<file path="src/rtl/multicycle_ctrl_if.sv">
// Signal bundle between the multicycle control FSM and the MIPS datapath/memory.
// Memory handshake: Mem_Req stays high until Mem_Ack is seen high at a rising Clk edge,
// and that edge completes the access. Mem_Ack may be a pulse or a level and is ignored while Mem_Req=0.
interface multicycle_ctrl_if;
  logic [5:0] Instr_Op;
  logic [3:0] Func;
  logic       Zero;
  logic       Mem_Ack;
  logic       PC_LdEn;
  logic       PC_sel;
  logic       IR_LdEn;
  logic       RF_WrEn;
  logic       RF_B_sel;
  logic       RF_WrData_sel;
  logic       ALU_Bin_sel;
  logic [3:0] ALU_func;
  logic [1:0] ImmSel;
  logic       Mem_Req;
  logic       Mem_WrEn;
  logic       ByteOp;
  logic [2:0] State;
  logic       Trap;

  modport master (
    input  Instr_Op, Func, Zero, Mem_Ack,
    output PC_LdEn, PC_sel, IR_LdEn, RF_WrEn, RF_B_sel, RF_WrData_sel, ALU_Bin_sel,
           ALU_func, ImmSel, Mem_Req, Mem_WrEn, ByteOp, State, Trap
  );

  modport slave (
    output Instr_Op, Func, Zero, Mem_Ack,
    input  PC_LdEn, PC_sel, IR_LdEn, RF_WrEn, RF_B_sel, RF_WrData_sel, ALU_Bin_sel,
           ALU_func, ImmSel, Mem_Req, Mem_WrEn, ByteOp, State, Trap
  );
endinterface

</file>
<file path="src/rtl/multicycle_ctrl.sv">
// Multicycle MIPS control FSM: FETCH -> DECODE -> EXEC -> (MEM) -> (WB), with a sticky TRAP
// state entered on an illegal opcode or a memory handshake that outlasts TIMEOUT cycles.
module multicycle_ctrl #(
  parameter int unsigned TIMEOUT = 255
) (
  input logic             Clk,
  input logic             Reset,
  multicycle_ctrl_if.master bus
);

  typedef enum logic [2:0] {
    S_FETCH  = 3'd0,
    S_DECODE = 3'd1,
    S_EXEC   = 3'd2,
    S_MEM    = 3'd3,
    S_WB     = 3'd4,
    S_TRAP   = 3'd7
  } state_t;

  typedef enum logic [1:0] {
    CLS_ALU, CLS_BRANCH, CLS_LOAD, CLS_STORE
  } op_class_t;

  localparam logic [5:0] OP_RTYPE = 6'b100000;
  localparam logic [5:0] OP_ADDI  = 6'b110000;
  localparam logic [5:0] OP_ANDI  = 6'b110010;
  localparam logic [5:0] OP_ORI   = 6'b110011;
  localparam logic [5:0] OP_LUI   = 6'b111001;
  localparam logic [5:0] OP_B     = 6'b111111;
  localparam logic [5:0] OP_BEQ   = 6'b000000;
  localparam logic [5:0] OP_BNE   = 6'b000001;
  localparam logic [5:0] OP_LW    = 6'b001111;
  localparam logic [5:0] OP_LB    = 6'b000011;
  localparam logic [5:0] OP_SW    = 6'b011111;
  localparam logic [5:0] OP_SB    = 6'b000111;

  state_t     state, state_next;
  logic [7:0] wait_cnt;
  logic [5:0] op_q;
  logic       timeout_hit;

  // Decoded datapath controls for the instruction held in op_q
  op_class_t  d_cls;
  logic [1:0] d_imm;
  logic [3:0] d_func;
  logic       d_bin, d_bsel, d_wdsel, d_byte, d_pcsel;

  function automatic logic op_legal(input logic [5:0] op);
    case (op)
      OP_RTYPE, OP_ADDI, OP_ANDI, OP_ORI, OP_LUI, OP_B,
      OP_BEQ, OP_BNE, OP_LW, OP_LB, OP_SW, OP_SB: op_legal = 1'b1;
      default:                                    op_legal = 1'b0;
    endcase
  endfunction

  always_comb begin
    d_cls   = CLS_ALU;
    d_imm   = 2'b00;
    d_func  = 4'b0000;
    d_bin   = 1'b0;
    d_bsel  = 1'b0;
    d_wdsel = 1'b0;
    d_byte  = 1'b0;
    d_pcsel = 1'b0;
    case (op_q)
      OP_RTYPE: d_func = bus.Func;
      OP_ADDI:  d_bin = 1'b1;
      OP_ANDI:  begin d_imm = 2'b01; d_func = 4'b0010; d_bin = 1'b1; end
      OP_ORI:   begin d_imm = 2'b01; d_func = 4'b0011; d_bin = 1'b1; end
      OP_LUI:   begin d_imm = 2'b10; d_bin = 1'b1; end
      OP_B:     begin d_cls = CLS_BRANCH; d_imm = 2'b11; d_pcsel = 1'b1; end
      OP_BEQ:   begin
        d_cls = CLS_BRANCH; d_imm = 2'b11; d_func = 4'b0001; d_bsel = 1'b1;
        d_pcsel = bus.Zero;
      end
      OP_BNE:   begin
        d_cls = CLS_BRANCH; d_imm = 2'b11; d_func = 4'b0001; d_bsel = 1'b1;
        d_pcsel = ~bus.Zero;
      end
      OP_LW:    begin d_cls = CLS_LOAD; d_bin = 1'b1; d_wdsel = 1'b1; end
      OP_LB:    begin d_cls = CLS_LOAD; d_bin = 1'b1; d_wdsel = 1'b1; d_byte = 1'b1; end
      OP_SW:    begin d_cls = CLS_STORE; d_bin = 1'b1; d_bsel = 1'b1; end
      OP_SB:    begin d_cls = CLS_STORE; d_bin = 1'b1; d_bsel = 1'b1; d_byte = 1'b1; end
      default:  ;
    endcase
  end

  // The cycle in which the counter would reach TIMEOUT traps, unless Mem_Ack arrives in it
  assign timeout_hit = (wait_cnt == 8'(TIMEOUT - 1)) && !bus.Mem_Ack;

  always_ff @(posedge Clk or posedge Reset) begin
    if (Reset) begin
      state    <= S_FETCH;
      wait_cnt <= 8'd0;
      op_q     <= 6'd0;
    end else begin
      state <= state_next;
      if (state_next != state)
        wait_cnt <= 8'd0;
      else if ((state == S_FETCH || state == S_MEM) && !bus.Mem_Ack)
        wait_cnt <= wait_cnt + 8'd1;
      if (state == S_DECODE)
        op_q <= bus.Instr_Op;
    end
  end

  always_comb begin
    state_next = state;
    case (state)
      S_FETCH: begin
        if (bus.Mem_Ack)   state_next = S_DECODE;
        else if (timeout_hit) state_next = S_TRAP;
      end
      S_DECODE: state_next = op_legal(bus.Instr_Op) ? S_EXEC : S_TRAP;
      S_EXEC: begin
        case (d_cls)
          CLS_ALU:    state_next = S_WB;
          CLS_BRANCH: state_next = S_FETCH;
          default:    state_next = S_MEM;
        endcase
      end
      S_MEM: begin
        if (bus.Mem_Ack)      state_next = (d_cls == CLS_STORE) ? S_FETCH : S_WB;
        else if (timeout_hit) state_next = S_TRAP;
      end
      S_WB:    state_next = S_FETCH;
      S_TRAP:  state_next = S_TRAP;
      default: state_next = S_TRAP;
    endcase
  end

  // Reset forces every output low at once, even while the access is still in flight
  always_comb begin
    bus.PC_LdEn       = 1'b0;
    bus.PC_sel        = 1'b0;
    bus.IR_LdEn       = 1'b0;
    bus.RF_WrEn       = 1'b0;
    bus.RF_B_sel      = 1'b0;
    bus.RF_WrData_sel = 1'b0;
    bus.ALU_Bin_sel   = 1'b0;
    bus.ALU_func      = 4'b0000;
    bus.ImmSel        = 2'b00;
    bus.Mem_Req       = 1'b0;
    bus.Mem_WrEn      = 1'b0;
    bus.ByteOp        = 1'b0;
    bus.Trap          = 1'b0;
    bus.State         = state;
    if (!Reset) begin
      if (state == S_EXEC || state == S_MEM || state == S_WB) begin
        bus.RF_B_sel      = d_bsel;
        bus.RF_WrData_sel = d_wdsel;
        bus.ALU_Bin_sel   = d_bin;
        bus.ALU_func      = d_func;
        bus.ImmSel        = d_imm;
        bus.ByteOp        = d_byte;
      end
      case (state)
        S_FETCH: begin
          bus.Mem_Req = 1'b1;
          bus.IR_LdEn = bus.Mem_Ack;
        end
        S_EXEC: begin
          if (d_cls == CLS_BRANCH) begin
            bus.PC_LdEn = 1'b1;
            bus.PC_sel  = d_pcsel;
          end
        end
        S_MEM: begin
          bus.Mem_Req  = 1'b1;
          bus.Mem_WrEn = (d_cls == CLS_STORE);
          bus.PC_LdEn  = bus.Mem_Ack && (d_cls == CLS_STORE);
        end
        S_WB: begin
          bus.RF_WrEn = 1'b1;
          bus.PC_LdEn = 1'b1;
        end
        S_TRAP:  bus.Trap = 1'b1;
        default: ;
      endcase
    end
  end

endmodule
</file>
<file path="src/flat_wrapper.sv">
// flat-port wrapper written by rule: the top's interface ports become plain ports
module multicycle_ctrl_flat 
#(
  parameter int unsigned TIMEOUT = 255
)
  (Clk, Reset, bus_Instr_Op, bus_Func, bus_Zero, bus_Mem_Ack, bus_PC_LdEn, bus_PC_sel, bus_IR_LdEn, bus_RF_WrEn, bus_RF_B_sel, bus_RF_WrData_sel, bus_ALU_Bin_sel, bus_ALU_func, bus_ImmSel, bus_Mem_Req, bus_Mem_WrEn, bus_ByteOp, bus_State, bus_Trap);
  multicycle_ctrl_if bus_i ();
  input logic Clk;
  input logic Reset;
  input wire logic [$bits(bus_i.Instr_Op)-1:0] bus_Instr_Op;
  input wire logic [$bits(bus_i.Func)-1:0] bus_Func;
  input wire logic [$bits(bus_i.Zero)-1:0] bus_Zero;
  input wire logic [$bits(bus_i.Mem_Ack)-1:0] bus_Mem_Ack;
  output wire logic [$bits(bus_i.PC_LdEn)-1:0] bus_PC_LdEn;
  output wire logic [$bits(bus_i.PC_sel)-1:0] bus_PC_sel;
  output wire logic [$bits(bus_i.IR_LdEn)-1:0] bus_IR_LdEn;
  output wire logic [$bits(bus_i.RF_WrEn)-1:0] bus_RF_WrEn;
  output wire logic [$bits(bus_i.RF_B_sel)-1:0] bus_RF_B_sel;
  output wire logic [$bits(bus_i.RF_WrData_sel)-1:0] bus_RF_WrData_sel;
  output wire logic [$bits(bus_i.ALU_Bin_sel)-1:0] bus_ALU_Bin_sel;
  output wire logic [$bits(bus_i.ALU_func)-1:0] bus_ALU_func;
  output wire logic [$bits(bus_i.ImmSel)-1:0] bus_ImmSel;
  output wire logic [$bits(bus_i.Mem_Req)-1:0] bus_Mem_Req;
  output wire logic [$bits(bus_i.Mem_WrEn)-1:0] bus_Mem_WrEn;
  output wire logic [$bits(bus_i.ByteOp)-1:0] bus_ByteOp;
  output wire logic [$bits(bus_i.State)-1:0] bus_State;
  output wire logic [$bits(bus_i.Trap)-1:0] bus_Trap;
  assign bus_i.Instr_Op = bus_Instr_Op;
  assign bus_i.Func = bus_Func;
  assign bus_i.Zero = bus_Zero;
  assign bus_i.Mem_Ack = bus_Mem_Ack;
  assign bus_PC_LdEn = bus_i.PC_LdEn;
  assign bus_PC_sel = bus_i.PC_sel;
  assign bus_IR_LdEn = bus_i.IR_LdEn;
  assign bus_RF_WrEn = bus_i.RF_WrEn;
  assign bus_RF_B_sel = bus_i.RF_B_sel;
  assign bus_RF_WrData_sel = bus_i.RF_WrData_sel;
  assign bus_ALU_Bin_sel = bus_i.ALU_Bin_sel;
  assign bus_ALU_func = bus_i.ALU_func;
  assign bus_ImmSel = bus_i.ImmSel;
  assign bus_Mem_Req = bus_i.Mem_Req;
  assign bus_Mem_WrEn = bus_i.Mem_WrEn;
  assign bus_ByteOp = bus_i.ByteOp;
  assign bus_State = bus_i.State;
  assign bus_Trap = bus_i.Trap;
  multicycle_ctrl #(.TIMEOUT(TIMEOUT)) u_core (.Clk(Clk), .Reset(Reset), .bus(bus_i));
endmodule
</file>
<file path="config.mk">
export PLATFORM = ihp-sg13g2
export DESIGN_NAME = multicycle_ctrl_flat
export DESIGN_NICKNAME = d
export VERILOG_FILES = /design/src/rtl/multicycle_ctrl_if.sv /design/src/rtl/multicycle_ctrl.sv /design/src/flat_wrapper.sv
export SDC_FILE = /design/constraint.sdc
export NUM_CORES = 1
export LEC_CHECK = 0
export BUFFER_PORTS_ARGS = -buffer_cell sg13g2_buf_2
export CAP_MARGIN = 20
export CORE_MARGIN = 18
export CORE_UTILIZATION = 40
export CTS_BUF_LIST = sg13g2_buf_8
export DETAILED_ROUTE_END_ITERATION = 10
export SLEW_MARGIN = 30
export SYNTH_ARGS = -nofsm -noshare
export SYNTH_HDL_FRONTEND = slang
export SYNTH_SLANG_ARGS = --single-unit
</file>
<file path="constraint.sdc">
create_clock -name Clk -period 1.39 [get_ports Clk]
set_clock_uncertainty 0.2 [all_clocks]
set_input_delay 0.0695 -clock Clk [delete_from_list [all_inputs] [get_ports Clk]]
set_output_delay 0.0695 -clock Clk [all_outputs]
set_load 0.01 [all_outputs]
</file>
# Word-level counts from Yosys, hierarchy flattened
# Index checks and enable logic that the tools add are counted.
dict set report classes {
  n_mux 47
  bitwise 1
  n_reduce_logical 22
  addsub 1
  eq_ne 31
}
# cell count
set op_table {}
lappend op_table {{equality test 6 bit (second input constant)} 12}
lappend op_table {{2-to-1 mux 1 bit} 29}
lappend op_table {{2-to-1 mux 8 bit} 2}
lappend op_table {{one-hot mux 4 bit (4 select lines)} 1}
lappend op_table {{2-to-1 mux 3 bit} 5}
lappend op_table {{one-hot mux 3 bit (5 select lines)} 1}
lappend op_table {{equality test 6 x 1 -> 1 bit (second input constant)} 2}
lappend op_table {{equality test 6 x 2 -> 1 bit (second input constant)} 2}
lappend op_table {{equality test 6 x 3 -> 1 bit (second input constant)} 2}
lappend op_table {{equality test 6 x 4 -> 1 bit (second input constant)} 2}
lappend op_table {{equality test 6 x 5 -> 1 bit (second input constant)} 2}
lappend op_table {{zero test 6 bit} 2}
lappend op_table {{one-hot mux 2 bit (3 select lines)} 2}
lappend op_table {{OR reduction 12 bit} 1}
lappend op_table {{OR reduction 2 bit} 6}
lappend op_table {{adder 8 x 1 -> 8 bit (second input constant)} 1}
lappend op_table {{equality test 8 bit (second input constant)} 1}
lappend op_table {{2-to-1 mux 4 bit} 2}
lappend op_table {{OR reduction 8 bit} 1}
lappend op_table {{equality test 3 x 2 -> 1 bit (second input constant)} 2}
lappend op_table {{equality test 3 bit (second input constant)} 2}
lappend op_table {{one-hot mux 1 bit (3 select lines)} 2}
lappend op_table {{one-hot mux 3 bit (2 select lines)} 1}
lappend op_table {{2-to-1 mux 2 bit} 2}
lappend op_table {{13 further kinds} 17}
dict set report totals {
  ff_bits 17
}

# Depth between registers and ports, before layout
# Gate-level depths: netlist of the first run.
dict set report depth {
  ltp_word 9
  ltp_mapped 6
  depth_no_buf 5
}

# Worst setup path after synthesis of the first run
# OpenSTA, ideal clock, no wires.
dict set report synth_path {
  path_kind {register -> register}
  startpoint {register u_core.state[1] (netlist: u_core.bus.State[1])}
  endpoint {register u_core.wait_cnt[6]}
  setup_time_ps 120
  path_stages_with_launch 7
  setup_slack_ps 186
  t_arrival_ps 884
  period_less_slack_ps 1204
  cell_sequence {dfrbpq_1 buf_8 nand3_1 and4_2 nand4_1 xor2_1 nor2_2}
}
dict set report synth_between {
  elab_chain_len 5
  word_cells_on_any_way 14
  cone_classes {eq/ne: 5; mux: 5; reduce/logical: 4}
}
# element line
set synth_lines {}
lappend synth_lines {{from (decl)} multicycle_ctrl.sv:37} ;# state_t state, state_next;
lappend synth_lines {{from (signal assigned)} multicycle_ctrl.sv:97} ;# state <= state_next;
lappend synth_lines {{2-to-1 mux 3 bit} {multicycle_ctrl.sv:112, multicycle_ctrl.sv:124}}
lappend synth_lines {{2-to-1 mux 3 bit (on tied branches)} {multicycle_ctrl.sv:123, multicycle_ctrl.sv:111}}
lappend synth_lines {{one-hot mux 3 bit (5 select lines)} multicycle_ctrl.sv:109} ;# case (state)
lappend synth_lines {{!= test 3 bit} multicycle_ctrl.sv:98} ;# if (state_next != state)
lappend synth_lines {{2-to-1 mux 8 bit or nonzero test 2 bit (tied branches)} -}
lappend synth_lines {{to (signal assigned)} multicycle_ctrl.sv:101} ;# wait_cnt <= wait_cnt + 8'd1;
lappend synth_lines {{to (decl)} multicycle_ctrl.sv:38} ;# logic [7:0] wait_cnt;
# Several ways; a longest one is shown, not always the timed one.
# A chain may end at the register's enable or synchronous reset.

# Worst setup path in the final report of the first run
dict set report layout_path {
  startpoint {register u_core.wait_cnt[5]}
  endpoint {register u_core.wait_cnt[5]}
}
dict set report layout_between {
  elab_chain_len 7
  word_cells_on_any_way 11
  cone_classes {add/sub: 1; eq/ne: 2; mux: 6; reduce/logical: 2}
}
# element line
set layout_lines {}
lappend layout_lines {{equality test 8 bit} multicycle_ctrl.sv:89} ;# assign timeout_hit = (wait_cnt == 8'(TIMEOUT - 1)) && !bus.Mem_Ack;
lappend layout_lines {{logical AND 1 bit} multicycle_ctrl.sv:89}
lappend layout_lines {{2-to-1 mux 3 bit} {multicycle_ctrl.sv:112, multicycle_ctrl.sv:124}}
lappend layout_lines {{2-to-1 mux 3 bit (on tied branches)} {multicycle_ctrl.sv:123, multicycle_ctrl.sv:111}}
lappend layout_lines {{one-hot mux 3 bit (5 select lines)} multicycle_ctrl.sv:109}
lappend layout_lines {{!= test 3 bit} multicycle_ctrl.sv:98}
lappend layout_lines {{2-to-1 mux 8 bit or nonzero test 2 bit (tied branches)} -}
# Several ways; a longest one is shown, not always the timed one. The select of a mux whose other input is x is not followed.

==> results of run 1 <==
kinds of logic after synthesis:
logic type	Yosys count
mux	5
xor+xnor	7
compound gates	37
flops	17
buf+inv	14
simple gates	85
area by class of cell:
type / count / share of cell area [%]
multi-input cells: 134 / 46.0
flip-flops and latches: 17 / 28.1
repair buffers: 65 / 19.7
clock buffers: 5 / 3.94
inverters: 9 / 1.64
clock inverters: 3 / 0.546
layer usage:
layer	up-vias	wire, um	GRT usage (%)
Metal5	-	0	0
Metal4	0	103	0
Metal3	22	2370	9.04
Metal2	604	2800	15.4
Metal1	720	-	-
final timing paths:
check	start	endpoint	slack, ns
worst max-delay path	u_core.wait_cnt[5]$_DFFE_PP0P_	u_core.wait_cnt[5]$_DFFE_PP0P_	0.07
worst min-delay path	bus_Mem_Ack	u_core.bus.State[1]$_DFF_PP0_	0.03
worst max register to register	u_core.wait_cnt[5]$_DFFE_PP0P_	u_core.wait_cnt[5]$_DFFE_PP0P_	0.07
worst min register to register	u_core.wait_cnt[7]$_DFFE_PP0P_	u_core.wait_cnt[7]$_DFFE_PP0P_	0.13
max in group asynchronous	Reset	u_core.wait_cnt[0]$_DFFE_PP0P_	0.57
min in group asynchronous	Reset	u_core.bus.State[1]$_DFF_PP0_	0.12
timing repair:
action                                 CTS  global route
setup buffers                            1            10
setup endpoints to repair                3            19
resized for setup                        2             9
pin swaps                                0             7
hold buffers                             6             0
endpoints found under the hold margin    6             0
layout by cell type (no fill, tap or decap), types with 6 or more instances in the layout:
cell type      netlist  layout
buf_2                0      35
buf_1                1      24
nor2_1              20      20
o21ai_1             16      16
nand2_1             16      14
inv_1                9      12
dfrbpq_1            17      12
a21oi_1             11       9
nor3_1               6       6
a22oi_1              6       6
nand2b_1             7       6
and3_1               6       6
dlygate4sd3_1        0       6
flip-flops by register name, indices dropped and copies added, names as in the netlist:
signal            cells
u_core.op_q           6
u_core.wait_cnt       8
u_core.bus.State      3
power groups by stage:
stage / sequential, W / combinational [W] / clock (W)
3_5_place_dp: 0.000878 / 0.000352 / 0
6_report: 0.000877 / 0.000407 / 0.000412
3_3_place_gp: 0.000874 / 0.000343 / 0
2_1_floorplan: 0.000854 / 0.000284 / 0
4_1_cts: 0.000873 / 0.000368 / 0.000418
5_1_grt: 0.000892 / 0.000451 / 0.000440
worst register-to-register path: cells and delay by family, from the launching register on:
kind	cells	stage delay (ns)
AND/OR/NAND/NOR	3	0.44
flip-flops	1	0.21
buffers and inverters	1	0.14
AO/OA/AOI/OAI	2	0.20
stage by stage:
stage | hold slack, ns | setup TNS [ns] | power (W)
after floorplan | -0.0270 | 0 | 0.00114
after global placement | 0.0820 | 0 | 0.00122
after detailed placement | 0.0892 | 0 | 0.00123
after CTS | 0.0154 | 0 | 0.00166
after global routing | 0.0522 | -0.219 | 0.00178
final | 0.0257 | 0 | 0.00169
==> results.md, run 1 <==
- Ant diodes: 0
- Synth top area share: 36.1%
- Hold Violations, Final: 0
- CP startpoint kind: register
- Seq. cell area: roughly 840 um^2
- Top-count cell post-synth: nor2_1
- Crit Path Class: register to register
- Pin slew with the least headroom to its limit: about 0.23 ns
- Crit path required time: 1.21 ns
- Global route overflow: 0
- CTS Buf Count: 5
- CTS tree: done
- 1st-iter DRT viols: 120
- Status: complete, no violations
- Root buf cell: buf_8
- Sink Count: 17
- Non-filler instance count after layout: 233
- Commonest cells post-synth: 20 x nor2_1, 17 x dfrbpq_1, 16 x nand2_1, 16 x o21ai_1, 11 x a21oi_1
- Crit path time final: 1.32 ns
- WP buf/inv: 1
- # rows: 19
- Post-DRT Antenna Nets: 0
- Hold Path Class: input port to register
- Synth Warn #: 1
- Net Sw Frac: 26.1%
- Final Util: 55.3%
- Final setup viols: 0
- Reg2Reg Depth: 6
- Sequential share of the synthesized area: 36.1%
- Levels on crit path: 6
- Detailed placement HPWL: approximately 4 mm
- Flop pwr share: 51.7%
- Critical-path top delay cell: dfrbpq_1
- Net count after synthesis: between 150 and 200
- Final setup margin: approximately 0.073 ns
- Rel. slew slack: 90.9%
- Pwr dens: roughly 570 mW/mm^2
- Worst Hold Depth: 4
- #FFs+latches synth: 17
- Cell area after layout: 0.00299 mm^2
- Bufs on Longest Clock Path: 2
- Mapped Cells: 165
- Largest net degree at the start of global routing: 9
- Area leader, netlist: dfrbpq_1
- CP max FO: 7
- Setup WS pre-CTS: 0.0819 ns
- Synth top area cells: dfrbpq_1 36%, nor2_1 6.3%, o21ai_1 6.3%
- Achievable Freq: 0.759 GHz
- Net Sw Power: 0.000442 W
- # IOs: 34
- Share of layout cells above drive strength 1: 24.9%
- Combinational Power Share: around a quarter
- Vias in the first global route: around 1300
- Primary FF master, synth: dfrbpq_1
- XOR/XNOR Fraction of Synth Area: 4.40%
- Max incr delay on CP: 0.21 ns
- Die area: roughly 0.013 mm^2
- Area Growth Syn to Fin: 29.6%
- Internal power: 0.00125 W
- Compound-Gate Fraction of Synth Area: 15.7%
- Setup crit end kind: register
- Cell Chain, Critical Path: nand4_1, nor4_2, o21ai_1, a22oi_1, buf_2, nor2_1
- Max-Cap Viols: 0
- P_leak: 165 nW
- Largest family of logic cells by synthesized area: simple AND/OR/NAND/NOR gates
- Gpl congestion: ~0.55
- Wire length per cell: ~23 um
- H-Tree Depth: 2
- Initial Util: between 40% and 50%
- Tapcells: 0
- PortBufs: 33
- Mux cell area share after synthesis: approximately 3.9%
- Core area: 0.00541 mm^2
- Syn_area_per_cell: about 14 um^2
- Cell area after synthesis: 0.00231 mm^2
- Peak VDD IR: around 2500 uV
- Slew Viols, Final: 0
- Pre-antenna DRT Iters: 4
- Die width: 112 um
- # DRC: 0
- DP Area: 0.00264 mm^2
- Placed cell count: roughly 210
- RSZ-0062 raised after global routing: yes
- Initial antenna violation count: 0
- CP top delay family: simple AND/OR/NAND/NOR gates
- Fin crit share: 94.7%
- Max-fanout violation count: 0
- First-pass GRT wire length: 8.25 mm
- CP Data Arrival Time: 1.14 ns
- Fillers: 326
- Reg clk slew, reported paths: 0.03 ns
- Clock Latency Late Sink: ~0.14 ns
- Area of the multi-input gates: 0.00138 mm^2
- Simple-gate area share of the yosys netlist: 34.1%
- Die H: 112 um
- Vias per cell: 5.78
- Total Wirelength: 5.27 mm
- Total Routing Usage GR: under 10%
- Clk network pwr share: 24.3%
- Nets: between 200 and 250
- Cell variety after synth: 32
- Vias: 1346
No activity file was read; power rests on OpenSTA's default activity.
==> run 2, diff against run 1 <==
Settings changed: CELL_PAD_IN_SITES_DETAIL_PLACEMENT set to 1, CELL_PAD_IN_SITES_GLOBAL_PLACEMENT set to 1, CTS_CLUSTER_SIZE set to 8, PLACE_DENSITY_LB_ADDON set to 0.1.
==> results.md, run 2 (same netlist as run 1, synthesis figures left out) <==
- Net Sw Power: 0.000447 W (+1.2%)
- Pre-antenna DRT Iters: 4 (unchanged)
- Core area: 0.00541 mm^2 (unchanged)
- Reg with most FFs: u_core.wait_cnt
- Nets: 246 (unchanged)
- Max-fanout violation count: 0 (unchanged)
- Total Wirelength: 5.47 mm (+3.6%)
- Final setup viols: 0 (unchanged)
- Share of layout cells above drive strength 1: 26.2% (+1.3 points)
- Initial Util: 42.6% (unchanged)
- Hold Path Class: input port to register
- Reg2Reg Depth: 6 (unchanged)
- Area Growth Syn to Fin: 30.3%
- Hold Violations, Final: 0 (unchanged)
- Slew Viols, Final: 0 (unchanged)
- Wire length per cell: 23.5 um (+3.6%)
- Clk network pwr share: 24.0% (-0.3 points)
- H-Tree Depth: 2 (unchanged)
- Flop pwr share: 53.3% (+1.6 points)
- Max incr delay on CP: 0.23 ns (+0.02 ns)
- Root buf cell: buf_8
- Detailed placement HPWL: 4.25 mm (+6.3%)
- WP buf/inv: 1 (unchanged)
- CTS Buf Count: 5 (unchanged)
- WHS: 0.0363 ns (+0.0106 ns)
- Ant diodes: 0 (unchanged)
- Crit Path Class: register to primary output
- Leading cell type in the layout, fill and taps excluded: buf_2
- First-pass GRT wire length: 8.58 mm (+4.0%)
- Crit path required time: 1.12 ns (-0.09 ns)
- Die width: 112 um (unchanged)
- Die area: 0.0125 mm^2 (unchanged)
- CP startpoint kind: register
- Vias per cell: 5.89 (+2.0%)
- CP top delay family: compound AO/OA/AOI/OAI gates
- Vias in the first global route: 1384 (+5.2%)
- CTS tree: done
- Initial antenna violation count: 0 (unchanged)
- Net Sw Frac: 26.2% (+0.15 points)
- Rel. slew slack: 91.0% (about the same)
- # IOs: 34 (unchanged)
- Global route overflow: 0 (unchanged)
- Die H: 112 um (unchanged)
- Critical-path top delay cell: dfrbpq_2
- # DRC: 0 (unchanged)
- Setup crit end kind: primary output
- Post-DRT Antenna Nets: 0 (unchanged)
- Total power: 0.00170 W (+0.56%)
- Largest register FFs: 8 (unchanged)
- Clock Latency Late Sink: 0.14 ns (about the same)
- CP Data Arrival Time: 1.06 ns (-0.08 ns)
- CP max FO: 8 (+1)
- Pwr dens: 567 mW/mm^2 (about the same)
- Pin slew with the least headroom to its limit: 0.227 ns (-0.00191 ns)
- Cell Chain, Critical Path: and3_2, a22oi_1, o21ai_1, and2_1, a21o_1, buf_2
- Bufs on Longest Clock Path: 2 (unchanged)
- Combinational Power Share: 22.7% (-1.3 points)
- Internal power: 0.00126 W (+0.36%)
- Status: complete, no violations
- Gpl congestion: 0.495 (-9.9%)
- Crit path time final: 1.33 ns (+0.0144 ns)
- Peak VDD IR: 3240 uV (+28%)
- Fillers: 399 (+22%)
- # rows: 19 (unchanged)
- Fin crit share: 95.8% (+1.0 points)
- Max-Cap Viols: 0 (unchanged)
- PortBufs: 33 (unchanged)
- Total Routing Usage GR: 6.09% (+0.19 points)
- P_leak: 142 nW (-13%)
- Sink Count: 17 (unchanged)
- Final Util: 55.5% (+0.27 points)
- Achievable Freq: 0.751 GHz (-1.1%)
- Reg clk slew, reported paths: 0.02 ns (about the same)
- Worst Hold Depth: 4 (unchanged)
- Tapcells: 0 (unchanged)
- Vias: 1373 (+2.0%)
- 1st-iter DRT viols: 39 (-68%)
- Most frequent cells in the layout: 34 x buf_2, 23 x buf_1, 19 x nor2_1, 16 x o21ai_1, 14 x nand2_1
- Levels on crit path: 6 (unchanged)
- Largest net degree at the start of global routing: 9 (unchanged)
## run 2: cell type report
| class | instances | area, um^2 | area share [%] |
|---|---|---|---|
| clock buffer | 5 | 118 | 3.92 |
| clock inverter | 3 | 16.3 | 0.543 |
| timing repair buffer | 65 | 611 | 20.3 |
| multi-input combinational | 134 | 1370 | 45.5 |
| inverter | 9 | 49.0 | 1.63 |
| sequential | 17 | 844 | 28.1 |
## run 2: power by group through the flow
stage	sequential (W)	clock, W	combinational [W]
final	0.000908	0.000410	0.000387
after global routing	0.000924	0.000440	0.000432
after CTS	0.000903	0.000418	0.000356
after detailed placement	0.000898	0	0.000339
after global placement	0.000893	0	0.000332
after floorplan	0.000854	0	0.000284
## run 2: worst reg2reg max path: stages, from the launching register on
cell	delay, ns
dfrbpq_1	0.19
nand4_1	0.17
nor4_2	0.20
o21ai_1	0.10
a22oi_1	0.13
buf_8	0.11
nor2_1	0.04
## run 2: worst paths after layout
path,from,end,slack (ns)
setup reg to reg,u_core.wait_cnt[6]$_DFFE_PP0P_,u_core.wait_cnt[5]$_DFFE_PP0P_,0.13
min in group asynchronous,Reset,u_core.wait_cnt[4]$_DFFE_PP0P_,0.22
max in group asynchronous,Reset,u_core.wait_cnt[1]$_DFFE_PP0P_,0.53
hold / removal,bus_Mem_Ack,u_core.wait_cnt[0]$_DFFE_PP0P_,0.04
hold reg to reg,u_core.wait_cnt[7]$_DFFE_PP0P_,u_core.wait_cnt[7]$_DFFE_PP0P_,0.13
setup / recovery,u_core.op_q[5]$_DFFE_PP0P_,bus_PC_LdEn,0.06
## run 2: routing by layer
metal / global-route usage (%) / vias up / share of wire (%) / routed length [um]
Metal3: 9.62 / 22 / 46 / 2500
Metal5: 0 / - / 0 / 0
Metal2: 15.5 / 627 / 52 / 2840
Metal4: 0 / 0 / 2.3 / 128
Metal1: - / 724 / - / -
## run 2: what timing repair did
item,in CTS,in global routing
setup endpoints to repair,6,18
resized for setup,6,8
endpoints found under the hold margin,6,0
hold buffers,6,0
pin swaps,1,6
setup buffers,1,9
## run 2: per-stage QoR
| stage | cell area, um^2 | setup TNS [ns] | instances | setup slack [ns] |
|---|---|---|---|---|
| global placement | 2660 | 0 | 209 | 0.121 |
| floorplan | 2310 | 0 | 165 | 0.186 |
| global route | 3010 | -0.0406 | 233 | -0.0187 |
| CTS | 2910 | 0 | 224 | 0.0245 |
| finish | 3010 | 0 | 233 | 0.0588 |
| detailed placement | 2660 | 0 | 209 | 0.0798 |
==> run 3, diff against run 2 <==
Settings changed: ABC_AREA set to 1.
==> results.md, run 3 <==
- Post-DRT Antenna Nets: 0 (unchanged)
- Setup crit end kind: register
- Crit path time final: 1.47 ns (+0.140 ns)
- Vias in the first global route: 1595 (+15%)
- Net count after synthesis: 212 (+18%)
- CP Data Arrival Time: 1.28 ns (+0.22 ns)
- Core area: 0.00545 mm^2 (+0.64%)
- Final Util: 57.7% (+2.1 points)
- Most frequent cells in the layout: 41 x nand2_1, 37 x buf_2, 31 x inv_1, 27 x buf_1, 19 x nor2_1
- Slew Viols, Final: 0 (unchanged)
- Sum of negative setup slack: -0.476 ns (-0.476 ns)
- Fin crit share: 106% (+10 points)
- Syn_area_per_cell: 11.7 um^2 (-16%)
- CP top delay family: simple AND/OR/NAND/NOR gates
- Global route overflow: 0 (unchanged)
- Synth top area share: 36.0% (-0.12 points)
- WHS: 0.116 ns (+0.0799 ns)
- Area leader, netlist: dfrbpq_1
- Max-Cap Viols: 0 (unchanged)
- Critical Path Start: u_core.op_q[0]$_DFFE_PP0P_
- Clock Latency Late Sink: 0.14 ns (about the same)
- Synth Warn #: 1 (unchanged)
- Total power: 0.00109 W (-36%)
- Sink Count: 17 (unchanged)
- Pin slew with the least headroom to its limit: 0.232 ns (+0.00567 ns)
- Achievable Freq: 0.680 GHz (-9.5%)
- CP startpoint kind: register
- Top-count cell post-synth: nand2_1
- Placed cell count: 248 (+19%)
- Total Wirelength: 5.72 mm (+4.6%)
- CTS tree: done
- PortBufs: 33 (unchanged)
- Total Routing Usage GR: 6.40% (+0.30 points)
- Commonest cells post-synth: 47 x nand2_1, 29 x inv_1, 25 x nor2_1
- RSZ-0062 raised after global routing: yes
- # DRC: 0 (unchanged)
- Largest net degree at the start of global routing: 9 (unchanged)
- Non-filler instance count after layout: 275 (+18%)
- Primary FF master, synth: dfrbpq_1
- Hold Path Class: input port to async pin
- FF-to-FF Start: u_core.op_q[0]$_DFFE_PP0P_
- Die area: 0.0126 mm^2 (+0.21%)
- Initial Util: 42.5% (-0.14 points)
- Gpl congestion: 0.492 (-0.59%)
- Root buf cell: buf_8
- Cell variety after synth: 21 (-34%)
- Area Growth Syn to Fin: 35.7%
- Max-fanout violation count: 0 (unchanged)
- Largest register FFs: 8 (unchanged)
- WP buf/inv: 1 (unchanged)
- Sequential share of the synthesized area: 36.0% (-0.12 points)
- Bufs on Longest Clock Path: 2 (unchanged)
- # IOs: 34 (unchanged)
- Ant diodes: 0 (unchanged)
- # rows: 19 (unchanged)
- Max incr delay on CP: 0.18 ns (-0.05 ns)
- Pre-antenna DRT Iters: 4 (unchanged)
- Reg with most FFs: u_core.wait_cnt
- Die width: 112 um (+0.11%)
- 1st-iter DRT viols: 46 (+18%)
- Peak VDD IR: 6070 uV (+87%)
- Mapped Cells: 198 (+20%)
- Initial antenna violation count: 0 (unchanged)
- Detailed placement HPWL: 4.45 mm (+4.6%)
- Rel. slew slack: 90.7% (-0.23 points)
- Hold Violations, Final: 0 (unchanged)
- #FFs+latches synth: 17 (unchanged)
- Critical-path top delay cell: dfrbpq_2
- Wire length per cell: 20.8 um (-11%)
- Tapcells: 0 (unchanged)
- First-pass GRT wire length: 9.22 mm (+7.4%)
- H-Tree Depth: 2 (unchanged)
- Failing checks: negative setup slack
- Reg clk slew, reported paths: 0.03 ns (about the same)
- Crit Path Class: register to register
- CP max FO: 7 (-1)
- Status: finished with violations
- Share of layout cells above drive strength 1: 29.8% (+3.6 points)
- Cell area after synthesis: 0.00232 mm^2 (+0.31%)
- Nets: 288 (+17%)
- Die H: 112 um (+0.11%)
- Final setup margin: -0.0817 ns (-0.140 ns)
- CTS Buf Count: 5 (unchanged)
- Cell Chain, Critical Path: nand2_2, buf_2, nor2_2, nand3_1, nand2_2, nor2_2, nor2_2, nor2b_1, nand2_1, nand2_2, nor2_2, nand2_2, nor2_1
- Vias per cell: 5.31 (-9.9%)
- Vias: 1460 (+6.3%)
- Leading cell type in the layout, fill and taps excluded: nand2_1
- Pwr dens: 347 mW/mm^2 (-39%)
- P_leak: 129 nW (-9.1%)
- Crit path required time: 1.20 ns (+0.08 ns)
- Synth top area cells: dfrbpq_1 36%, nand2_1 15%, nor2_1 7.8%
- Final setup viols: 8 (+8)
==> run 3: path summary, 6_finish.rpt <==
path	cells past startpoint	end	slack, ns
setup / recovery	13	u_core.wait_cnt[4]$_DFFE_PP0P_	-0.08
hold / removal	2	u_core.bus.State[1]$_DFF_PP0_	0.12
setup reg to reg	13	u_core.wait_cnt[4]$_DFFE_PP0P_	-0.08
hold reg to reg	2	u_core.wait_cnt[0]$_DFFE_PP0P_	0.12
max in group asynchronous	3	u_core.wait_cnt[7]$_DFFE_PP0P_	0.57
min in group Clk	2	u_core.wait_cnt[0]$_DFFE_PP0P_	0.12
==> run 3: area by class of cell <==
type	count	area, um^2
Fill cell	423	2300
Clock inverter	3	16.3
Sequential cell	17	842
Timing Repair Buffer	70	630
Inverter	30	167
Clock buffer	5	118
Multi-Input combinational cell	150	1370
==> run 3: cell families after synthesis <==
| logic type | share of synthesized area (%) |
|---|---|
| and+or+nand+nor | 42.8 |
| buffers and inverters | 7.45 |
| DFF | 36.0 |
| AOI/OAI and AO/OA | 10.0 |
| xor gates and xnor gates | 3.76 |
==> run 3: what timing repair did <==
action / CTS / global route
cloned: 0 / 0
pin swaps: 7 / 13
hold endpoints to repair: 6 / 0
setup endpoints to repair: 10 / 15
resized for setup: 8 / 14
hold buffers: 6 / 0
setup buffers: 6 / 7
==> run 3: report_power, final <==
part | internal, W | switching [W]
clock | 0.000271 | 0.000142
sequential | 0.000621 | 0
combinational | 0.0000275 | 0.0000276
total | 0.000920 | 0.000170
==> run 3: per-layer routing <==
metal   GRT usage, %  up-vias  wire length (um)
Metal5             0        -                 0
Metal1             -      790                 -
Metal3          10.3        7              2470
Metal4         0.115        0                45
Metal2          15.9      663              3210
==> run 3: per-stage QoR <==
stage	cell area, um^2	setup WS [ns]
6_report	3140	-0.0817
4_1_cts	3050	-0.0128
2_1_floorplan	2320	0.107
5_1_grt	3140	-0.184
3_3_place_gp	2740	0.0338
3_5_place_dp	2740	-0.0433
